**src/rtl/arb_grant_forwarder.sv**
```systemverilog
// arb_grant_forwarder
//   Takes a one-hot grant from an upstream round-robin arbiter, accepts the
//   granted port's payload and queues {port, payload} in a small FIFO that
//   drains towards a ready/valid consumer.
//
//   Optional feature macro: ARB_FWD_ERR_CNT_EN
//     defined   -> err_cnt counts clocks with an illegal (multi-hot) grant,
//                  saturating at 255.
//     undefined -> err_cnt is tied to 0 and no counter is built.

// Per-port slice: qualifies the port by its grant bit and returns the
// port's contribution to the selected payload/index, plus its accept.
module arb_grant_forwarder_lane #(
   parameter int          DATA_W = 8,
   parameter int          PW     = 2,
   parameter int unsigned IDX    = 0
) (
   input  logic              gnt,
   input  logic              valid,
   input  logic [DATA_W-1:0] data,
   input  logic              push,
   output logic              ack,
   output logic              sel_valid,
   output logic [DATA_W-1:0] sel_data,
   output logic [PW-1:0]     sel_idx
);

   // Masked contribution; non-granted lanes present all-zero so the
   // parent can OR-reduce across lanes.
   always_comb begin
      sel_valid = gnt & valid;
      sel_data  = gnt ? data : '0;
      sel_idx   = gnt ? PW'(IDX) : '0;
      ack       = gnt & push;
   end

endmodule

module arb_grant_forwarder #(
   parameter int NUM_PORTS = 4,
   parameter int DATA_W    = 8,
   parameter int DEPTH     = 4
) (
   input  logic                          clk,
   input  logic                          reset,
   input  logic [NUM_PORTS-1:0]          src_valid,
   input  logic [NUM_PORTS*DATA_W-1:0]   src_data,
   input  logic [NUM_PORTS-1:0]          gnt_i,
   output logic [NUM_PORTS-1:0]          src_ack,
   output logic                          out_valid,
   output logic [DATA_W-1:0]             out_data,
   output logic [$clog2(NUM_PORTS)-1:0]  out_port,
   input  logic                          out_ready,
   output logic [7:0]                    err_cnt
);

   localparam int PW = $clog2(NUM_PORTS);
   localparam int AW = $clog2(DEPTH);
   localparam int CW = AW + 1;

   typedef struct packed {
      logic [PW-1:0]     port;
      logic [DATA_W-1:0] data;
   } entry_t;

   logic [NUM_PORTS-1:0]             lane_valid;
   logic [NUM_PORTS-1:0][DATA_W-1:0] lane_data;
   logic [NUM_PORTS-1:0][PW-1:0]     lane_idx;

   logic [3:0]        gnt_cnt;
   logic              gnt_legal;
   logic              sel_valid;
   entry_t            sel_entry;

   logic [AW-1:0]     wr_ptr;
   logic [AW-1:0]     rd_ptr;
   logic [CW-1:0]     count;
   logic              full;
   logic              push;
   logic              pop;
   entry_t            mem [DEPTH];

   // Per-port qualification slices
   for (genvar p = 0; p < NUM_PORTS; p++) begin : g_lane
      arb_grant_forwarder_lane #(
         .DATA_W (DATA_W),
         .PW     (PW),
         .IDX    (p)
      ) u_lane (
         .gnt       (gnt_i[p]),
         .valid     (src_valid[p]),
         .data      (src_data[p*DATA_W +: DATA_W]),
         .push      (push),
         .ack       (src_ack[p]),
         .sel_valid (lane_valid[p]),
         .sel_data  (lane_data[p]),
         .sel_idx   (lane_idx[p])
      );
   end

   // Grant population count: exactly one bit set is a legal grant
   always_comb begin
      gnt_cnt = '0;
      for (int p = 0; p < NUM_PORTS; p++)
         gnt_cnt = gnt_cnt + 4'(gnt_i[p]);
      gnt_legal = (gnt_cnt == 4'd1);
   end

   // OR-reduce lane contributions; only the granted lane is non-zero when
   // the grant is legal, so this yields the granted port's payload/index.
   always_comb begin
      sel_valid = 1'b0;
      sel_entry = '0;
      for (int p = 0; p < NUM_PORTS; p++) begin
         sel_valid      = sel_valid | lane_valid[p];
         sel_entry.data = sel_entry.data | lane_data[p];
         sel_entry.port = sel_entry.port | lane_idx[p];
      end
   end

   // Handshake: a full FIFO still accepts when the head leaves on the same
   // edge. Reset gates push so src_ack drops immediately with reset.
   always_comb begin
      full      = (count == CW'(DEPTH));
      out_valid = (count != '0);
      pop       = out_valid & out_ready;
      push      = ~reset & gnt_legal & sel_valid & (~full | pop);
   end

   // Payload storage; not reset, stale entries are unreachable via count
   always_ff @(posedge clk) begin
      if (push)
         mem[wr_ptr] <= sel_entry;
   end

   // Head of FIFO straight from registered storage, no bypass
   always_comb begin
      out_data = mem[rd_ptr].data;
      out_port = mem[rd_ptr].port;
   end

   // Pointers and occupancy; pointers wrap naturally at DEPTH (power of 2)
   always_ff @(posedge clk or posedge reset) begin
      if (reset) begin
         wr_ptr <= '0;
         rd_ptr <= '0;
         count  <= '0;
      end else begin
         if (push)
            wr_ptr <= wr_ptr + AW'(1);
         if (pop)
            rd_ptr <= rd_ptr + AW'(1);
         case ({push, pop})
            2'b10:   count <= count + CW'(1);
            2'b01:   count <= count - CW'(1);
            default: count <= count;
         endcase
      end
   end

`ifdef ARB_FWD_ERR_CNT_EN
   logic       gnt_illegal;
   logic [7:0] err_q;

   always_comb gnt_illegal = (gnt_cnt > 4'd1);

   // Saturating count of clocks that saw a multi-hot grant
   always_ff @(posedge clk or posedge reset) begin
      if (reset)
         err_q <= '0;
      else if (gnt_illegal && (err_q != 8'hFF))
         err_q <= err_q + 8'd1;
   end

   assign err_cnt = err_q;
`else
   assign err_cnt = 8'h00;
`endif

endmodule

```
**config.mk**
```make
export PLATFORM = asap7
export DESIGN_NAME = arb_grant_forwarder
export DESIGN_NICKNAME = d
export VERILOG_FILES = /design/src/rtl/arb_grant_forwarder.sv
export SDC_FILE = /design/constraint.sdc
export NUM_CORES = 1
export LEC_CHECK = 0
export ABC_AREA = 1
export BUFFER_PORTS_ARGS = -buffer_cell BUFx2_ASAP7_75t_R
export CORE_ASPECT_RATIO = 0.6
export CORE_MARGIN = 2.5
export CORE_UTILIZATION = 45
export CORNER = WC
export CTS_CLUSTER_SIZE = 20
export DETAILED_ROUTE_END_ITERATION = 6
export GPL_ROUTABILITY_DRIVEN = 0
export MAX_ROUTING_LAYER = M5
export PLACE_DENSITY_LB_ADDON = 0.05
export SKIP_CTS_REPAIR_TIMING = 1
export SYNTH_ARGS = -nofsm -noshare
export SYNTH_HDL_FRONTEND = slang
export SYNTH_SLANG_ARGS = --single-unit
```
**constraint.sdc**
```tcl
# times in ps, capacitances in fF
create_clock -name clk -period 810 [get_ports clk]
set_input_delay 40.5 -clock clk [delete_from_list [all_inputs] [get_ports clk]]
set_output_delay 40.5 -clock clk [all_outputs]
set_load 3 [all_outputs]
```
==> results.py <==
metrics = {
    "setup_path": {
        "crit_family": "flip-flops",
        "path_cells": "INVx1, AO21x1, AO21x1, NAND2x1, BUFx2",
        "cpPeakStageDelay_ps": 153,
        "slowest_stage": "DFFASRHQNx1",
        "required_ps": 770,
        "worstSetupEndpointType": "output pin",
        "crit_buf_inv": 2,
        "critPathKind": "register to output pin",
        "worstPathMaxFanout": 12,
        "cp_common_cell": "AO21x1",
        "arrival_ps": 497,
        "critPathLaunchType": "register",
    },
    "clocking": {
        "cts.htree.levels": 2,
        "clkLatencyLatePin_ps": 82,
        "clkSlewWorstSetupHoldPaths_ps": 39,
        "cts_tree": "built",
        "cts_root_buf": "BUFx4",
        "cts_buffers": 5,
        "cts.sinks": 47,
        "clockBufferDepth": 2,
    },
    "sta": {
        "setup_viol": 0,
        "fin_setup_tns_ps": 0,
        "worst_pin_slew_ps": 240.3,
        "fmax_mhz": 1862,
        "period_needed_ps": 537.0,
        "final_hold_viol_count": 0,
        "hold-worst-slack_ps": 19.40,
        "period_share_pct": 66.30,
        "slew_headroom_pct": 24.89,
        "fin_skew_ps": 4.983,
        "drv_slew": 0,
        "rsz0062_at_grt": "no",
    },
    "die": {
        "dieArea_um2": 211.1,
        "ios": 66,
        "num_rows": 26,
        "initial_utilization_pct": 47.06,
        "die_w_um": 17.17,
        "core_area_um2": 84.91,
        "chipHeight_um": 12.30,
    },
    "detailed_routing": {
        "wl_per_cell_um": 2.129,
        "drt_iter0_drc": 60,
        "via_count": 2697,
        "drc": 0,
        "m4_wirelength_um": 152,
        "viasPerCell": 6.546,
        "wl_m3_um": 304,
        "antenna_left": 0,
        "totalWireLength_um": 877,
        "top_layer_used": "M5",
        "wl_m2_um": 400,
        "drt_pre_antenna_iters": 3,
    },
    "worst_hold_path": {
        "min-delay-path-class": "primary input to asynchronous set/reset pin",
    },
    "power": {
        "seq_power_share_pct": 41.4,
        "power_switching_mw": 0.1199,
        "switching_share_pct": 38.65,
        "p_leak_nw": 434.3,
        "combPwrFrac_pct": 48.4,
        "power.density_mw_per_mm2": 6963,
        "pwr-share-clk_pct": 10.1,
        "p_int_mw": 0.1899,
        "vdd_drop_max_mv": 1.362,
        "fin_total_pwr_mw": 0.3102,
    },
    "global_route": {
        "grt_pass1_vias": 2507,
        "grt_pass1_wl_mm": 1.354,
        "grt_overflow_total": 0,
        "grt_max_degree": 22,
        "grt_use_total_pct": 6.478,
    },
    "final_layout": {
        "multi_input_area_um2": 21.45,
        "synthToLayoutAreaGrowth_pct": 11.49,
        "fin_nets": 402,
        "ff_latch_area_um2": 14.32,
        "n_antenna_cell": 0,
        "drive_gt1_share_pct": 27.22,
        "fillers": 482,
    },
    "status": {
        "status": "finished, final reports clean",
    },
    "synthesis": {
        "yosysMostFrequentCell": "OAI21x1",
        "yosys_most_used_dff": "DFFHQNx1",
        "ys_seq_elements": 47,
        "syn_area_per_cell_um2": 0.1298,
        "synthesis.area_um2": 39.96,
        "yosysTopAreaCell": "DFFHQNx1",
        "synth.area.top_cells": "DFFHQNx1, OAI21x1, AO21x1",
        "synth_common_cells": "OAI21x1, AO21x1, DFFHQNx1",
        "synth_top_area_share_pct": 29.19,
        "syn_inst": 308,
        "async_reset_ff_share_pct": 14.89,
        "ys_seq_area_share_pct": 35.83,
        "yosysWarnings": 1,
        "synthDistinctLibCells": 29,
    },
    "job": {
        "cap_violations": 0,
    },
    "place": {
        "io_buffer_count": 57,
        "dp_hpwl_um": 691.7,
    },
}
[layer usage]
metal / global-route usage [%] / up-vias
M4: 4.624 / 16
M3: 6.908 / 121
M2: 12.07 / 1448
M1: - / 1112
M7: - / -
M6: - / 0
M5: 1.070 / 0
[through the flow]
| step | instance area (µm²) | utilization (%) | instances | setup slack (ps) |
|---|---|---|---|---|
| final | 44.56 | 52.47 | 412 | 273.0 |
| after global routing | 44.56 | 52.47 | 412 | 249.3 |
| after CTS | 44.41 | 52.30 | 410 | 269.0 |
| after detailed placement | 43.55 | 51.29 | 402 | 305.2 |
| after global placement | 43.55 | 51.29 | 402 | 313.0 |
| after floorplan | 40.53 | - | 321 | 398.3 |
[flip-flops by register name, summed over array words and instances (netlist names)]
signal	flops
mem	40
count	3
rd_ptr	2
wr_ptr	2
[path summary, 6_finish.rpt]
path	depth (start not counted)	endpoint	slack (ps)	start
setup / recovery	5	out_data[1]	273	rd_ptr[0]
hold / removal	4	count[2]	19	reset
setup reg to reg	5	mem[2][1]	297	wr_ptr[1]
hold reg to reg	1	mem[3][6]	75	mem[3][6]
max in group asynchronous	4	wr_ptr[1]	762	reset
min in group clk	3	rd_ptr[1]	21	out_ready
[kinds of logic after synthesis]
| logic type | share of synthesized area (%) |
|---|---|
| buf+inv | 10.29 |
| other cells | 0.2189 |
| xor+xnor | 2.809 |
| flops | 35.83 |
| simple gates | 18.24 |
| compound gates | 32.62 |
[cell usage in the layout, fill, tap and decap left out, types with 8 or more instances in the layout]
cell type	count
AO21x1	41
AO21x2	8
AO221x1	8
AO22x1	8
BUFx2	62
DFFHQNx1	40
INVx1	29
NAND2x1	32
NOR2x1	14
OAI21x1	45
TIELOx1	8
[power groups by stage]
stage          logic [mW]  registers (mW)  clock network [mW]
6_report            0.150           0.129              0.0314
5_1_grt             0.159           0.131              0.0332
4_1_cts             0.152           0.129              0.0318
3_5_place_dp        0.151           0.131                   0
3_3_place_gp        0.151           0.131                   0
2_1_floorplan       0.132           0.125                   0
[layout make-up]
class	count	area share, %
tie cells	15	1.473
repair buffers	60	9.817
well taps	52	3.403
multi-input cells	199	48.13
flip-flops and latches	47	32.13
clock buffers	8	1.931
inverters	31	3.109
[worst min-delay path, cell delays in order]
cell	delay (ps)
BUFx2	23
BUFx2	28
BUFx2	29
INVx2	28
(Power assumes the default switching activity.)
